This design was run with modified .lib files in place of the original ASAP7 PDK's. Gate delays, capacitances and power were changed (see the excerpt below), so these are not the results of the original ASAP7. The PDK's .lef, .gds and wire RC files are unchanged.

`config.mk`:
```
export PLATFORM = asap7
export DESIGN_NAME = multicycle_controller_flat
export DESIGN_NICKNAME = d
export VERILOG_FILES = /design/src/rtl/riscv_multi_pkg.sv /design/src/rtl/multicycle_controller_if.sv /design/src/rtl/alu_decoder.sv /design/src/rtl/multicycle_controller.sv /design/src/flat_wrapper.sv
export SDC_FILE = /design/constraint.sdc
export NUM_CORES = 1
export LEC_CHECK = 0
export BC_NLDM_LIB_FILES = /design/modified/asap7sc7p5t_AO_RVT_FF_nldm_211120.lib /design/modified/asap7sc7p5t_INVBUF_RVT_FF_nldm_220122.lib /design/modified/asap7sc7p5t_OA_RVT_FF_nldm_211120.lib /design/modified/asap7sc7p5t_SIMPLE_RVT_FF_nldm_211120.lib /design/modified/asap7sc7p5t_SEQ_RVT_FF_nldm_220123.lib
export BUFFER_PORTS_ARGS = -buffer_cell BUFx2_ASAP7_75t_R
export CORE_AREA = 1 1 5.2 5.4
export CORNER = BC
export CTS_BUF_LIST = BUFx4_ASAP7_75t_R BUFx8_ASAP7_75t_R
export DETAILED_ROUTE_END_ITERATION = 8
export DIE_AREA = 0 0 6.2 6.4
export PLACE_DENSITY = 0.84
export SYNTH_ARGS = -nofsm -noshare
export SYNTH_HDL_FRONTEND = slang
export SYNTH_HIERARCHICAL = 1
export SYNTH_MINIMUM_KEEP_SIZE = 0
export SYNTH_SLANG_ARGS = --single-unit
```
`constraint.sdc`:
```
# times in ps, capacitances in fF
create_clock -name clk -period 530 [get_ports clk]
set_input_delay 26.5 -clock clk [delete_from_list [all_inputs] [get_ports clk]]
set_output_delay 26.5 -clock clk [all_outputs]
set_load 2 [all_outputs]
```
`src/rtl/riscv_multi_pkg.sv`:
```
// riscv_multi_pkg: shared state, opcode and control encodings for the multicycle RV32I control unit.
package riscv_multi_pkg;
    typedef enum logic [3:0] {
        FETCH, DECODE, MEMADR, MEMREAD, MEMWB, MEMWRITE,
        EXECUTER, ALUWB, EXECUTEI, JAL, BEQ
    } state_t;

    localparam logic [6:0] OP_LW  = 7'b0000011;
    localparam logic [6:0] OP_SW  = 7'b0100011;
    localparam logic [6:0] OP_R   = 7'b0110011;
    localparam logic [6:0] OP_I   = 7'b0010011;
    localparam logic [6:0] OP_JAL = 7'b1101111;
    localparam logic [6:0] OP_BEQ = 7'b1100011;

    localparam logic [2:0] ALU_ADD = 3'b000;
    localparam logic [2:0] ALU_SUB = 3'b001;
    localparam logic [2:0] ALU_AND = 3'b010;
    localparam logic [2:0] ALU_OR  = 3'b011;
    localparam logic [2:0] ALU_SLT = 3'b101;

    localparam logic [1:0] ALUOP_ADD   = 2'b00;
    localparam logic [1:0] ALUOP_SUB   = 2'b01;
    localparam logic [1:0] ALUOP_FUNCT = 2'b10;

    localparam logic [1:0] SRCA_PC    = 2'b00;
    localparam logic [1:0] SRCA_OLDPC = 2'b01;
    localparam logic [1:0] SRCA_A     = 2'b10;

    localparam logic [1:0] SRCB_WD   = 2'b00;
    localparam logic [1:0] SRCB_IMM  = 2'b01;
    localparam logic [1:0] SRCB_FOUR = 2'b10;

    localparam logic [1:0] RES_ALUOUT    = 2'b00;
    localparam logic [1:0] RES_DATA      = 2'b01;
    localparam logic [1:0] RES_ALURESULT = 2'b10;

    localparam logic [1:0] IMM_I = 2'b00;
    localparam logic [1:0] IMM_S = 2'b01;
    localparam logic [1:0] IMM_B = 2'b10;
    localparam logic [1:0] IMM_J = 2'b11;

    typedef struct packed {
        logic [1:0] alu_src_a;
        logic [1:0] alu_src_b;
        logic [1:0] result_src;
        logic [1:0] alu_op;
        logic       adr_src;
        logic       ir_write;
        logic       pc_update;
        logic       branch;
        logic       reg_write;
        logic       mem_write;
    } ctrl_t;

    function automatic logic [1:0] imm_src(input logic [6:0] op);
        return op == OP_SW ? IMM_S : op == OP_BEQ ? IMM_B : op == OP_JAL ? IMM_J : IMM_I;
    endfunction
endpackage

```
`src/rtl/multicycle_controller_if.sv`:
```
// multicycle_controller_if: instruction fields and Zero in, datapath enables and selects out.
interface multicycle_controller_if;
    logic [6:0] op;
    logic [2:0] funct3;
    logic       funct7b5;
    logic       Zero;
    logic [1:0] ImmSrc;
    logic [1:0] ALUSrcA;
    logic [1:0] ALUSrcB;
    logic [1:0] ResultSrc;
    logic       AdrSrc;
    logic [2:0] ALUControl;
    logic       IRWrite;
    logic       PCWrite;
    logic       RegWrite;
    logic       MemWrite;
    logic [3:0] State;

    modport master (
        input  op, funct3, funct7b5, Zero,
        output ImmSrc, ALUSrcA, ALUSrcB, ResultSrc, AdrSrc, ALUControl,
               IRWrite, PCWrite, RegWrite, MemWrite, State
    );
    modport slave (
        output op, funct3, funct7b5, Zero,
        input  ImmSrc, ALUSrcA, ALUSrcB, ResultSrc, AdrSrc, ALUControl,
               IRWrite, PCWrite, RegWrite, MemWrite, State
    );
endinterface

```
`src/rtl/alu_decoder.sv`:
```
// alu_decoder: maps ALUOp and instruction function bits to an ALUControl code.
module alu_decoder
    import riscv_multi_pkg::*;
(
    input  logic [1:0] ALUOp,
    input  logic [2:0] funct3,
    input  logic       op5,
    input  logic       funct7b5,
    output logic [2:0] ALUControl
);
    always_comb begin
        ALUControl = ALUOp == ALUOP_SUB ? ALU_SUB :
                     ALUOp != ALUOP_FUNCT ? ALU_ADD :
                     funct3 == 3'b000 ? ((op5 & funct7b5) ? ALU_SUB : ALU_ADD) :
                     funct3 == 3'b010 ? ALU_SLT :
                     funct3 == 3'b110 ? ALU_OR :
                     funct3 == 3'b111 ? ALU_AND : ALU_ADD;
    end
endmodule

```
`src/rtl/multicycle_controller.sv`:
```
// multicycle_controller: 11-state Moore FSM sequencing the shared-memory multicycle RV32I datapath.
module multicycle_controller
    import riscv_multi_pkg::*;
(
    input  logic clk,
    input  logic reset,
    multicycle_controller_if.master bus
);
    state_t     state, next;
    ctrl_t      c;
    logic [2:0] alu_control;

    always_ff @(posedge clk or posedge reset) begin
        if (reset) state <= FETCH;
        else state <= next;
    end

    always_comb begin
        next = FETCH;
        case (state)
            FETCH:    next = DECODE;
            DECODE:   next = (bus.op == OP_LW || bus.op == OP_SW) ? MEMADR :
                             bus.op == OP_R ? EXECUTER :
                             bus.op == OP_I ? EXECUTEI :
                             bus.op == OP_JAL ? JAL :
                             bus.op == OP_BEQ ? BEQ : FETCH;
            MEMADR:   next = bus.op == OP_LW ? MEMREAD : MEMWRITE;
            MEMREAD:  next = MEMWB;
            EXECUTER: next = ALUWB;
            EXECUTEI: next = ALUWB;
            JAL:      next = ALUWB;
            default:  next = FETCH;
        endcase
    end

    // Every field defaults to zero, so each state lists only what it asserts.
    always_comb begin
        c = '0;
        case (state)
            FETCH: begin
                c.alu_src_b  = SRCB_FOUR;
                c.result_src = RES_ALURESULT;
                c.ir_write   = 1'b1;
                c.pc_update  = 1'b1;
            end
            DECODE: begin
                c.alu_src_a = SRCA_OLDPC;
                c.alu_src_b = SRCB_IMM;
            end
            MEMADR: begin
                c.alu_src_a = SRCA_A;
                c.alu_src_b = SRCB_IMM;
            end
            MEMREAD:  c.adr_src = 1'b1;
            MEMWB: begin
                c.result_src = RES_DATA;
                c.reg_write  = 1'b1;
            end
            MEMWRITE: begin
                c.adr_src   = 1'b1;
                c.mem_write = 1'b1;
            end
            EXECUTER: begin
                c.alu_src_a = SRCA_A;
                c.alu_op    = ALUOP_FUNCT;
            end
            EXECUTEI: begin
                c.alu_src_a = SRCA_A;
                c.alu_src_b = SRCB_IMM;
                c.alu_op    = ALUOP_FUNCT;
            end
            ALUWB:    c.reg_write = 1'b1;
            JAL: begin
                c.alu_src_a = SRCA_OLDPC;
                c.alu_src_b = SRCB_FOUR;
                c.pc_update = 1'b1;
            end
            BEQ: begin
                c.alu_src_a = SRCA_A;
                c.alu_op    = ALUOP_SUB;
                c.branch    = 1'b1;
            end
            default: c = '0;
        endcase
    end

    alu_decoder u_alu_decoder (
        .ALUOp      (c.alu_op),
        .funct3     (bus.funct3),
        .op5        (bus.op[5]),
        .funct7b5   (bus.funct7b5),
        .ALUControl (alu_control)
    );

    assign bus.ImmSrc     = imm_src(bus.op);
    assign bus.ALUSrcA    = c.alu_src_a;
    assign bus.ALUSrcB    = c.alu_src_b;
    assign bus.ResultSrc  = c.result_src;
    assign bus.AdrSrc     = c.adr_src;
    assign bus.ALUControl = alu_control;
    assign bus.IRWrite    = c.ir_write;
    assign bus.PCWrite    = c.pc_update | (c.branch & bus.Zero);
    assign bus.RegWrite   = c.reg_write;
    assign bus.MemWrite   = c.mem_write;
    assign bus.State      = state;
endmodule

```
`src/flat_wrapper.sv`:
```
// flat-port wrapper written by rule: the top's interface ports become plain ports
module multicycle_controller_flat import riscv_multi_pkg::*;
  (clk, reset, bus_op, bus_funct3, bus_funct7b5, bus_Zero, bus_ImmSrc, bus_ALUSrcA, bus_ALUSrcB, bus_ResultSrc, bus_AdrSrc, bus_ALUControl, bus_IRWrite, bus_PCWrite, bus_RegWrite, bus_MemWrite, bus_State);
  multicycle_controller_if bus_i ();
  input  logic clk;
  input  logic reset;
  input wire logic [$bits(bus_i.op)-1:0] bus_op;
  input wire logic [$bits(bus_i.funct3)-1:0] bus_funct3;
  input wire logic [$bits(bus_i.funct7b5)-1:0] bus_funct7b5;
  input wire logic [$bits(bus_i.Zero)-1:0] bus_Zero;
  output wire logic [$bits(bus_i.ImmSrc)-1:0] bus_ImmSrc;
  output wire logic [$bits(bus_i.ALUSrcA)-1:0] bus_ALUSrcA;
  output wire logic [$bits(bus_i.ALUSrcB)-1:0] bus_ALUSrcB;
  output wire logic [$bits(bus_i.ResultSrc)-1:0] bus_ResultSrc;
  output wire logic [$bits(bus_i.AdrSrc)-1:0] bus_AdrSrc;
  output wire logic [$bits(bus_i.ALUControl)-1:0] bus_ALUControl;
  output wire logic [$bits(bus_i.IRWrite)-1:0] bus_IRWrite;
  output wire logic [$bits(bus_i.PCWrite)-1:0] bus_PCWrite;
  output wire logic [$bits(bus_i.RegWrite)-1:0] bus_RegWrite;
  output wire logic [$bits(bus_i.MemWrite)-1:0] bus_MemWrite;
  output wire logic [$bits(bus_i.State)-1:0] bus_State;
  assign bus_i.op = bus_op;
  assign bus_i.funct3 = bus_funct3;
  assign bus_i.funct7b5 = bus_funct7b5;
  assign bus_i.Zero = bus_Zero;
  assign bus_ImmSrc = bus_i.ImmSrc;
  assign bus_ALUSrcA = bus_i.ALUSrcA;
  assign bus_ALUSrcB = bus_i.ALUSrcB;
  assign bus_ResultSrc = bus_i.ResultSrc;
  assign bus_AdrSrc = bus_i.AdrSrc;
  assign bus_ALUControl = bus_i.ALUControl;
  assign bus_IRWrite = bus_i.IRWrite;
  assign bus_PCWrite = bus_i.PCWrite;
  assign bus_RegWrite = bus_i.RegWrite;
  assign bus_MemWrite = bus_i.MemWrite;
  assign bus_State = bus_i.State;
  multicycle_controller u_core (.clk(clk), .reset(reset), .bus(bus_i));
endmodule
```
`asap7_excerpts/config.mk`:
```
# Excerpt of asap7/config.mk
# The design's config.mk overrides what is set with ?=.
export DONT_USE_CELLS          = *x1p*_ASAP7* *xp*_ASAP7*
export DONT_USE_CELLS          += SDF* ICG*
export MIN_ROUTING_LAYER       ?= M2
export MIN_CLK_ROUTING_LAYER   ?= M4
export MAX_ROUTING_LAYER       ?= M7
```
`asap7_excerpts/tech.lef`:
```
# Excerpt of asap7/lef/asap7_tech_1x_201209.lef
LAYER M2
  TYPE ROUTING ;
  DIRECTION HORIZONTAL ;
  WIDTH 0.018 ;
  PITCH 0.045 0.036 ;
END M2
LAYER M3
  TYPE ROUTING ;
  DIRECTION VERTICAL ;
  PITCH 0.036 ;
  WIDTH 0.018 ;
END M3
LAYER M4
  TYPE ROUTING ;
  DIRECTION HORIZONTAL ;
  PITCH 0.048 ;
  WIDTH 0.024 ;
END M4
LAYER M5
  TYPE ROUTING ;
  DIRECTION VERTICAL ;
  PITCH 0.048 ;
  WIDTH 0.024 ;
END M5
LAYER M6
  TYPE ROUTING ;
  DIRECTION HORIZONTAL ;
  PITCH 0.064 ;
  WIDTH 0.032 ;
END M6
LAYER M7
  TYPE ROUTING ;
  DIRECTION VERTICAL ;
  PITCH 0.064 ;
  WIDTH 0.032 ;
  TYPE ROUTING ;
  DIRECTION VERTICAL ;
END M7
# Excerpt of asap7/lef/asap7sc7p5t_28_R_1x_220121a.lef
SITE asap7sc7p5t
  CLASS CORE ;
  SIZE 0.054 BY 0.270 ;
END asap7sc7p5t
```
`asap7_excerpts/setRC.tcl`:
```
# Excerpt of asap7/setRC.tcl
# kohm/um and fF/um, for estimates until the routed wires are extracted.
set_layer_rc -layer M2 -resistance 4.62311E-02 -capacitance 1.84542E-01
set_layer_rc -layer M3 -resistance 3.63251E-02 -capacitance 1.53955E-01
set_layer_rc -layer M4 -resistance 2.03083E-02 -capacitance 1.89434E-01
set_layer_rc -layer M5 -resistance 1.93005E-02 -capacitance 1.71593E-01
set_layer_rc -layer M6 -resistance 1.18619E-02 -capacitance 1.76146E-01
set_layer_rc -layer M7 -resistance 1.25311E-02 -capacitance 1.47030E-01
set_wire_rc -signal -resistance 3.23151E-02 -capacitance 1.73323E-01
set_wire_rc -clock -resistance 5.13971E-02 -capacitance 1.44549E-01
```
`asap7_excerpts/modified/cells.lib`:
```
/* Modified .lib (not the original ASAP7 values) */
/* An excerpt, not the whole library; the values are the modified ones that the flow read. It holds,
   for a selection of cell families, the type with the most total area after synthesis. Some cells
   of the worst setup path after layout are included. Delay tables are given for some arcs of that
   path, cut to the rows and columns near its slews and loads. Further tables are examples, with
   their first few index points only. All files have the units and conditions of the first. Other
   cells, attributes and tables are omitted. */
/* /design/modified/asap7sc7p5t_AO_RVT_FF_nldm_211120.lib (modified) */
library (asap7sc7p5t_AO_RVT_FF_nldm_211120) {
  delay_model : table_lookup;
  capacitive_load_unit (1,ff);
  leakage_power_unit : "1pW";
  time_unit : "1ps";
  voltage_unit : "1V";
  input_threshold_pct_fall : 50;
  input_threshold_pct_rise : 50;
  nom_voltage : 0.77;
  output_threshold_pct_fall : 50;
  output_threshold_pct_rise : 50;
  slew_lower_threshold_pct_fall : 10;
  slew_lower_threshold_pct_rise : 10;
  slew_upper_threshold_pct_fall : 90;
  slew_upper_threshold_pct_rise : 90;
  lu_table_template (delay_template_7x7_x1) {
    variable_1 : input_net_transition;
    variable_2 : total_output_net_capacitance;
  }
  power_lut_template (power_template_7x7_x1) {
    variable_1 : input_transition_time;
    variable_2 : total_output_net_capacitance;
  }
  cell (AO21x1_ASAP7_75t_R) {
    area : 0.08748;
    leakage_power () {
      value : 61.5113;
    }
    pin (Y) {
      direction : output;
      function : "(A1 * A2) + (B)";
      timing () {
        related_pin : "A1";
        timing_sense : positive_unate;
        timing_type : combinational;
        cell_rise (delay_template_7x7_x1) {
          index_1 ("5, 10");
          index_2 ("0.72, 1.44, 2.88");
          values ( \
            "11.075, 13.118, 16.7775", \
            "11.8635, 13.91, 17.5646" \
          );
        }
      }
      internal_power () {
        related_pin : "B";
        when : "(!A1 * !A2)";
        rise_power (power_template_7x7_x1) {
          index_1 ("5, 10");
          index_2 ("0.72, 1.44, 2.88");
          values ( \
            "0.146984, 0.153899, 0.159896", \
            "0.139927, 0.145617, 0.151824" \
          );
        }
      }
    }
    pin (A1) {
      direction : input;
      capacitance : 0.78121;
    }
    pin (A2) {
      direction : input;
      capacitance : 0.799058;
    }
    pin (B) {
      direction : input;
      capacitance : 0.799423;
    }
  }
}
/* /design/modified/asap7sc7p5t_INVBUF_RVT_FF_nldm_220122.lib (modified) */
library (asap7sc7p5t_INVBUF_RVT_FF_nldm_211120) {
  lu_table_template (delay_template_7x7_x1) {
    variable_1 : input_net_transition;
    variable_2 : total_output_net_capacitance;
  }
  cell (BUFx2_ASAP7_75t_R) {
    area : 0.0729;
    leakage_power () {
      value : 81.7599;
    }
    pin (Y) {
      direction : output;
      function : "A";
      timing () {
        related_pin : "A";
        timing_sense : positive_unate;
        timing_type : combinational;
        cell_rise (delay_template_7x7_x1) {
          index_1 ("5, 10, 20, 40");
          index_2 ("1.44, 2.88, 5.76");
          values ( \
            "16.8112, 19.841, 25.2134", \
            "18.8313, 21.8533, 27.229", \
            "22.4111, 25.4143, 30.7764", \
            "27.2712, 30.371, 35.7508" \
          );
        }
      }
    }
    pin (A) {
      direction : input;
      capacitance : 0.796318;
    }
  }
  cell (INVx1_ASAP7_75t_R) {
    area : 0.04374;
    leakage_power () {
      value : 34.8993;
    }
    pin (Y) {
      direction : output;
      function : "!A";
      timing () {
        related_pin : "A";
        timing_sense : negative_unate;
        timing_type : combinational;
        cell_fall (delay_template_7x7_x1) {
          index_1 ("80, 160");
          index_2 ("0.72, 1.44, 2.88, 5.76");
          values ( \
            "9.86519, 14.0462, 20.4179, 30.2829", \
            "11.9372, 17.5142, 26.0635, 38.9671" \
          );
        }
      }
    }
    pin (A) {
      direction : input;
      capacitance : 0.704227;
    }
  }
}
/* /design/modified/asap7sc7p5t_OA_RVT_FF_nldm_211120.lib (modified) */
library (asap7sc7p5t_OA_RVT_FF_nldm_211120) {
  lu_table_template (delay_template_7x7_x1) {
    variable_1 : input_net_transition;
    variable_2 : total_output_net_capacitance;
  }
  cell (OA21x2_ASAP7_75t_R) {
    area : 0.10206;
    leakage_power () {
      value : 129.048;
    }
    pin (Y) {
      direction : output;
      function : "(A1 * B) + (A2 * B)";
      timing () {
        related_pin : "A1";
        timing_sense : positive_unate;
        timing_type : combinational;
        cell_rise (delay_template_7x7_x1) {
          index_1 ("5, 10");
          index_2 ("1.44, 2.88, 5.76");
          values ( \
            "13.4131, 15.5833, 19.3007", \
            "14.6664, 16.8371, 20.5516" \
          );
        }
      }
    }
    pin (A1) {
      direction : input;
      capacitance : 0.77913;
    }
    pin (A2) {
      direction : input;
      capacitance : 0.817097;
    }
    pin (B) {
      direction : input;
      capacitance : 0.801764;
    }
  }
}
/* /design/modified/asap7sc7p5t_SIMPLE_RVT_FF_nldm_211120.lib (modified) */
library (asap7sc7p5t_SIMPLE_RVT_FF_nldm_250407) {
  lu_table_template (delay_template_7x7) {
    variable_1 : input_net_transition;
    variable_2 : total_output_net_capacitance;
  }
  power_lut_template (power_template_7x7) {
    variable_1 : input_transition_time;
    variable_2 : total_output_net_capacitance;
  }
  cell (AND2x2_ASAP7_75t_R) {
    area : 0.08748;
    cell_leakage_power : 48.4364;
    leakage_power () {
      value : 48.4364;
    }
    pin (Y) {
      direction : output;
      function : "(A * B)";
      timing () {
        related_pin : "B";
        timing_sense : positive_unate;
        timing_type : combinational;
        cell_fall (delay_template_7x7) {
          index_1 ("20, 40, 80");
          index_2 ("1.44, 2.88, 5.76");
          values ( \
            "23.0866, 25.8272, 30.5512", \
            "29.0029, 31.9168, 36.7601", \
            "37.3674, 40.5075, 45.6031" \
          );
        }
      }
      internal_power () {
        related_pin : "B";
        rise_power (power_template_7x7) {
          index_1 ("5, 10, 20");
          index_2 ("1.44, 2.88");
          values ( \
            "0.65832, 0.680304", \
            "0.648366, 0.667582", \
            "0.635838, 0.647724" \
          );
        }
      }
    }
    pin (A) {
      direction : input;
      capacitance : 0.735185;
    }
    pin (B) {
      direction : input;
      capacitance : 0.750114;
    }
  }
  cell (MAJx2_ASAP7_75t_R) {
    area : 0.13122;
    cell_leakage_power : 68.8392;
    leakage_power () {
      value : 68.8392;
    }
    pin (Y) {
      direction : output;
      function : "(A * B) + (A * C) + (B * C)";
      timing () {
        related_pin : "A";
        timing_sense : positive_unate;
        timing_type : combinational;
        cell_rise (delay_template_7x7) {
          index_1 ("5, 10");
          index_2 ("1.44, 2.88, 5.76");
          values ( \
            "13.899, 16.0494, 19.728", \
            "15.107, 17.254, 20.9237" \
          );
        }
      }
    }
    pin (A) {
      direction : input;
      capacitance : 0.805309;
    }
    pin (B) {
      direction : input;
      capacitance : 1.52585;
    }
    pin (C) {
      direction : input;
      capacitance : 1.31401;
    }
  }
  cell (NAND2x1_ASAP7_75t_R) {
    area : 0.08748;
    cell_leakage_power : 51.8462;
    leakage_power () {
      value : 51.8462;
    }
    pin (Y) {
      direction : output;
      function : "(!A) + (!B)";
      timing () {
        related_pin : "A";
        timing_sense : negative_unate;
        timing_type : combinational;
        cell_rise (delay_template_7x7) {
          index_1 ("5, 10, 20");
          index_2 ("0.72, 1.44");
          values ( \
            "7.28964, 9.17177", \
            "8.83034, 10.7237", \
            "11.5566, 13.8094" \
          );
        }
      }
    }
    pin (A) {
      direction : input;
      capacitance : 1.49978;
    }
    pin (B) {
      direction : input;
      capacitance : 1.50196;
    }
  }
  cell (NOR2x1_ASAP7_75t_R) {
    area : 0.08748;
    cell_leakage_power : 36.6983;
    leakage_power () {
      value : 36.6983;
    }
    pin (Y) {
      direction : output;
      function : "(!A * !B)";
      timing () {
        related_pin : "A";
        timing_sense : negative_unate;
        timing_type : combinational;
        cell_rise (delay_template_7x7) {
          index_1 ("5, 10");
          index_2 ("0.72, 1.44, 2.88");
          values ( \
            "6.86443, 8.7756, 12.5136", \
            "8.09743, 10.0696, 13.8263" \
          );
        }
      }
    }
    pin (A) {
      direction : input;
      capacitance : 1.03497;
    }
    pin (B) {
      direction : input;
      capacitance : 1.04898;
    }
  }
  cell (OR3x1_ASAP7_75t_R) {
    area : 0.08748;
    cell_leakage_power : 47.3244;
    leakage_power () {
      value : 47.3244;
    }
    pin (Y) {
      direction : output;
      function : "(A) + (B) + (C)";
      timing () {
        related_pin : "A";
        timing_sense : positive_unate;
        timing_type : combinational;
        cell_rise (delay_template_7x7) {
          index_1 ("5, 10");
          index_2 ("0.72, 1.44");
          values ( \
            "11.2836, 13.6347", \
            "12.8732, 15.2272" \
          );
        }
      }
    }
    pin (A) {
      direction : input;
      capacitance : 0.758286;
    }
    pin (B) {
      direction : input;
      capacitance : 0.711297;
    }
    pin (C) {
      direction : input;
      capacitance : 0.749671;
    }
  }
  cell (TIEHIx1_ASAP7_75t_R) {
    area : 0.04374;
    cell_leakage_power : 0.665931;
    leakage_power () {
      value : 0.665931;
    }
    pin (H) {
      direction : output;
      function : "1";
    }
  }
  cell (XOR2x2_ASAP7_75t_R) {
    area : 0.16038;
    cell_leakage_power : 100.941;
    leakage_power () {
      value : 100.941;
    }
    pin (Y) {
      direction : output;
      function : "(A * !B) + (!A * B)";
      timing () {
        related_pin : "A";
        timing_sense : non_unate;
        timing_type : combinational;
        cell_rise (delay_template_7x7) {
          index_1 ("5, 10");
          index_2 ("1.44, 2.88, 5.76");
          values ( \
            "25.3486, 28.1855, 33.0148", \
            "26.9587, 29.8002, 34.6286" \
          );
        }
      }
    }
    pin (A) {
      direction : input;
      capacitance : 0.946035;
    }
    pin (B) {
      direction : input;
      capacitance : 1.02765;
    }
  }
}
/* /design/modified/asap7sc7p5t_SEQ_RVT_FF_nldm_220123.lib (modified) */
library (asap7sc7p5t_SEQ_RVT_FF_nldm_220123) {
  lu_table_template (delay_template_7x7) {
    variable_1 : input_net_transition;
    variable_2 : total_output_net_capacitance;
  }
  power_lut_template (passive_power_template_7x1) {
    variable_1 : input_transition_time;
  }
  cell (DFFASRHQNx1_ASAP7_75t_R) {
    area : 0.37908;
    leakage_power () {
      value : 101.056;
    }
    pin (QN) {
      direction : output;
      function : "IQN";
      timing () {
        related_pin : "CLK";
        timing_sense : non_unate;
        timing_type : rising_edge;
        cell_rise (delay_template_7x7) {
          index_1 ("5, 10");
          index_2 ("5.76, 11.52, 23.04");
          values ( \
            "72.7784, 94.1803, 134.199", \
            "74.7622, 96.2122, 136.145" \
          );
        }
      }
    }
    pin (CLK) {
      direction : input;
      capacitance : 0.603782;
      internal_power () {
        when : "(!D * !RESETN * !SETN * !QN)";
        rise_power (passive_power_template_7x1) {
          index_1 ("5, 10, 20");
          values ( \
            "0.23415, 0.230762, 0.22748" \
          );
        }
      }
    }
    pin (D) {
      direction : input;
      capacitance : 0.748115;
    }
    pin (RESETN) {
      direction : input;
      capacitance : 0.963491;
    }
    pin (SETN) {
      direction : input;
      capacitance : 1.39735;
    }
    ff (IQN,IQNN) {
      clear : "!SETN";
      clocked_on : "CLK";
      next_state : "!D";
      preset : "!RESETN";
    }
  }
}
```
(results with the modified .lib)
Yosys cells after proc, flatten, opt, wreduce, memory -nomap -nowiden. Index checks and enable logic that the tools add are counted. W data, S select, Z words.

Flip-flop bits (word level): 4. Output and inout port bits: 20. Logic and storage cells: 63.

Equality and inequality tests: 21. Mux-type cells: 27. Bitwise operators: 3. Reduce and logical (&&, ||, !) cells: 11.

Operator list (number): $mux W4 (5); $pmux W4 S5 (1); $eq A4 B3 Y1 const B (4); $pmux W2 S2 (4); $mux W3 (5); $eq A7 B6 Y1 const B (2); $eq A7 B7 Y1 const B (2); $eq A4 B4 Y1 const B (3); $mux W2 (5); $reduce_or A2 Y1 (5); $eq A4 B2 Y1 const B (2); $eq A7 B2 Y1 const B (1); $eq A7 B5 Y1 const B (1); $mux W1 (7); $eq A3 B3 Y1 const B (2); $reduce_or A3 Y1 (2); $eq A4 B1 Y1 const B (1); $logic_not A4 Y1 (1); $reduce_or A4 Y1 (1); $eq A3 B2 Y1 const B (1); $logic_not A3 Y1 (1); $and A1 B1 Y1 (2); $eq A2 B1 Y1 const B (1); $ne A2 B2 Y1 const B (1); 2 further kinds (2).

Longest topological paths before layout.
Word-level depth: 7. Gate-level depth with buffers: 7. Mapped depth without buffers: 6.

By module. The synthesis kept the hierarchy.

By module, submodules not included: multicycle_controller (times used 1, cells each 70, area an instance 7.465 um^2); alu_decoder (times used 1, cells each 10, area an instance 0.889 um^2).

Least setup slack after synthesis. OpenSTA, ideal clock, no wires.

Path kind: register -> output. From: register u_core.state[3] (netlist: u_core/bus.State[3]). To: output bus_ALUControl[1]. Data arrival time: 205.4 ps. Required time: 503.5 ps. Path slack: 298.1 ps. Stages on the path, launching flop included: 6. Cell sequence: DFFASRHQNx1 > INVx1 > AND2x2 > AND2x2 > INVx1 > AND4x2.

RTL lines: from (decl) (RTL line multicycle_controller.sv:9) `state_t state, next;`; from (signal assigned) (RTL line multicycle_controller.sv:15) `else state <= next;`; to (decl) (RTL line flat_wrapper.sv:16) `output wire logic [$bits(bus_i.ALUControl)-1:0] bus_ALUControl;`.

Cells and area after synthesis, for the excerpt's cell types.
Cells by type: DFFASRHQNx1 (number 4, total area 1.516 um^2); AND2x2 (number 9, total area 0.787 um^2); AO21x1 (number 6, total area 0.525 um^2); BUFx2 (number 7, total area 0.510 um^2); OA21x2 (number 5, total area 0.510 um^2); INVx1 (number 10, total area 0.437 um^2); XOR2x2 (number 2, total area 0.321 um^2); NAND2x1 (number 3, total area 0.262 um^2); NOR2x1 (number 2, total area 0.175 um^2); OR3x1 (number 2, total area 0.175 um^2); MAJx2 (number 1, total area 0.131 um^2); TIEHIx1 (number 1, total area 0.044 um^2); other types (17) (number 28, total area 2.960 um^2); all cells (number 80, total area 8.354 um^2).

Worst setup path after layout, arc by arc. Extracted parasitics: loads include the wires, and delays are computed at the effective capacitance, not at the whole load.

Path kind: register -> output. Clock arrival at the launching flip-flop: 44.5 ps.

Arc by arc: DFFASRHQNx1 (arc CLK->QN, edge in and out rise->rise, input wire delay 0.0 ps, slew at the input 9.8 ps, fanout 15, output load 13.88 fF, cell delay 103.4 ps, output arrival 147.9 ps); INVx1 (arc A->Y, edge in and out rise->fall, input wire delay 2.0 ps, slew at the input 121.6 ps, fanout 3, output load 2.50 fF, cell delay 21.3 ps, output arrival 171.3 ps); AND2x2 (arc B->Y, edge in and out fall->fall, input wire delay 0.1 ps, slew at the input 29.8 ps, fanout 6, output load 4.60 fF, cell delay 31.4 ps, output arrival 202.7 ps); AND2x2 (arc B->Y, edge in and out fall->fall, input wire delay 0.5 ps, slew at the input 21.3 ps, fanout 3, output load 2.58 fF, cell delay 25.6 ps, output arrival 228.8 ps); INVx1 (arc A->Y, edge in and out fall->rise, input wire delay 0.2 ps, slew at the input 12.7 ps, fanout 3, output load 3.52 fF, cell delay 12.8 ps, output arrival 241.8 ps); AND4x2 (arc B->Y, edge in and out rise->rise, input wire delay 0.1 ps, slew at the input 20.5 ps, fanout 1, output load 0.88 fF, cell delay 33.0 ps, output arrival 274.9 ps); BUFx2 (arc A->Y, edge in and out rise->rise, input wire delay 0.1 ps, slew at the input 12.4 ps, fanout 1, output load 2.28 fF, cell delay 21.4 ps, output arrival 296.3 ps).

Data arrival time: 296.6 ps. Required time: 503.5 ps. Path slack: 206.9 ps.

(results with the modified .lib)
==> flow_summary.toml <==
[worst_setup_path]
cp_max_fo = 15
path_buf_inv = 3
path_class = "reg2out"
crit_slowest_cell = "DFFASRHQNx1"
cp.arrival_ps = 297
path_delay_family = "flip-flops"
crit_path_start_kind = "flop"
endpoint_kind = "output port"
slowest_delay_ps = 103
worstPathRequired_ps = 503
crit_chain = "INVx1, AND2x2, AND2x2, INVx1, AND4x2, BUFx2"

[timing]
hold_viol = 0
fin_crit_sh_pct = 61.0
tns_ps = 0
tightestPinTransition_ps = 122
slew_headroom_pct = 62.0
rsz0062_at_grt = "false"
fin_crit_ps = 323
fin_hold_ws_ps = 12.3
fin_skew_ps = 0.795
setup_violations = 0
drv_slew = 0
fmax_mhz = 3090

[clock_network]
clockRootBuffer = "BUFx4"
clock_path_buffers = 2
tritoncts = "built"
post_cts_resized = 0
clk-insertion-delay-late_ps = 45
path_clk_slew_ps = 10
h-tree-depth = 1
numCtsBuffers = 3
clkSinkCount = 4

[outcome]
status = "completed"

[route]
first_iter_violations = 28
wire_per_inst_um = 1.23
totalWireLength_um = 177
m3_wirelength_um = 86
m4_length_um = 28
drtPass1Iterations = 2
top_layer = "M5"
vias_per_cell = 5.43
drt-m2-wl_um = 55
drc = 0
vias = 782
antenna_left = 0

[pwr]
switching_share_pct = 47.0
power_frac_comb_pct = 66.5
p_sw_mw = 0.0419
seqPwrFrac_pct = 16.3
p_leak_nw = 5.55
pwr-share-clk_pct = 17.2
ir_drop_uv = 2030
powerDensity_mw_per_mm2 = 7730
p_int_mw = 0.0472

[synth]
synth_seq_cells = 4
ys_seq_area_share_pct = 18.2
syn_area_per_cell_um2 = 0.104
synth_area_um2 = 8.35
yosysWarnings = 34
synth_cell_types = 29
syn_inst = 80

[global_route]
grt_pass1_wl_um = 292
grt_max_degree = 16
grt_pass1_vias = 798
grt_use_total_pct = 5.58
overflow = 0

[final_layout]
largest_reg_flops = 4
area_growth_pct = 38.1
antenna_cells = 0
layout_commonest_cell = "BUFx2"
drive_gt1_share_pct = 57.1
n_fill_cell = 123
mostFrequentLayoutCells = "35 x BUFx2, 10 x INVx1, 9 x AND2x2"
final_net_count = 128

[floorplanning]
initial_core_util_pct = 46.5
die-height_um = 6.40
fp.coreArea_um2 = 18.0
ios = 34
rows = 16
die_area_um2 = 39.7
dieWidth_um = 6.20

[run]
max_cap_violations = 0

[placed_design]
gp_congestion = 0.468
port_buffers = 33
hpwl_um = 153

[hold_path]
hold_class = "in2async"
per-stage QoR:
| stage | std cells | total power [mW] | instance area (µm²) | setup WS (ps) | utilization, % |
|---|---|---|---|---|---|
| after floorplan | 83 | 0.0640 | 8.49 | 298 | - |
| after global placement | 139 | 0.0738 | 11.1 | 264 | 61.7 |
| after detailed placement | 139 | 0.0741 | 11.1 | 256 | 61.7 |
| after CTS | 144 | 0.0898 | 11.5 | 208 | 64.2 |
| after global routing | 144 | 0.0929 | 11.5 | 198 | 64.2 |
| final | 144 | 0.0892 | 11.5 | 207 | 64.2 |
cell usage after synthesis, drive strengths merged:
library cell  instances  share of area, %
INV                  12               6.8
AND2                 10                11
BUF                   9               8.9
AND3                  7               7.5
AO21                  6               6.3
OA21                  5               6.1
AND4                  4               5.2
DFFASRHQN             4                18
AND5                  3               4.2
AO32                  3               4.2
NAND2                 3               3.1
OR3                   3               3.3
NOR2                  2               2.1
XOR2                  2               3.8
AO22                  1               1.6
MAJ                   1               1.6
OA211                 1               1.4
OAI22                 1               1.7
OR2                   1               1.0
OR4                   1               1.2
TIEHI                 1              0.52
worst min-delay path, stage by stage:
cell   delay [ps]
BUFx2          14
BUFx2          17
BUFx2          17
INVx1          11
per-layer routing:
layer / global-route usage (%) / vias to the layer above
M2: 10.3 / 389
M7: 0 / -
M4: 3.75 / 13
M6: 0 / 0
M3: 11.1 / 46
M5: 2.38 / 0
M1: - / 334
power groups by stage:
stage          logic, mW  registers, mW  clock network, mW
5_1_grt           0.0618         0.0149             0.0161
3_3_place_gp      0.0591         0.0147                  0
2_1_floorplan     0.0551        0.00888                  0
6_report          0.0593         0.0146             0.0153
4_1_cts           0.0598         0.0146             0.0154
3_5_place_dp      0.0594         0.0147                  0
area by class of cell:
class	instances	area, µm²	area share [%]
multi-input combinational	54	5.48	47.5
timing repair buffer	35	2.55	22.1
sequential	4	1.52	13.1
tap	32	0.933	8.09
inverter	12	0.569	4.93
clock buffer	3	0.306	2.65
tie	4	0.175	1.52
kinds of logic (layout without fill, tap and decap cells):
logic type | Yosys count | in the layout | share of synthesized area, %
compound gates | 17 | 17 | 21.3
xor+xnor | 2 | 2 | 3.84
fa+ha+maj | 1 | 1 | 1.57
buf+inv | 21 | 50 | 15.7
flops | 4 | 4 | 18.2
other cells | 1 | 4 | 0.524
simple gates | 34 | 34 | 38.9
what timing repair did:
item / in CTS / in global routing
endpoints found under the hold margin: 4 / 0
hold buffers: 2 / 0
setup buffers: 0 / 0
worst paths after layout:
path | start | to | slack, ps | depth (start not counted)
worst max-delay path | u_core/bus.State[1] | bus_ALUControl[1] | 207 | 6
worst min-delay path | reset | u_core/bus.State[2] | 12 | 4
worst max register to register | u_core/bus.State[1] | u_core/bus.State[1] | 296 | 4
worst min register to register | u_core/bus.State[1] | u_core/bus.State[0] | 99 | 2
max in group asynchronous | reset | u_core/bus.State[1] | 503 | 4
min in group clk | bus_op[4] | u_core/bus.State[2] | 13 | 3
Power figures use the tool's default switching activity.
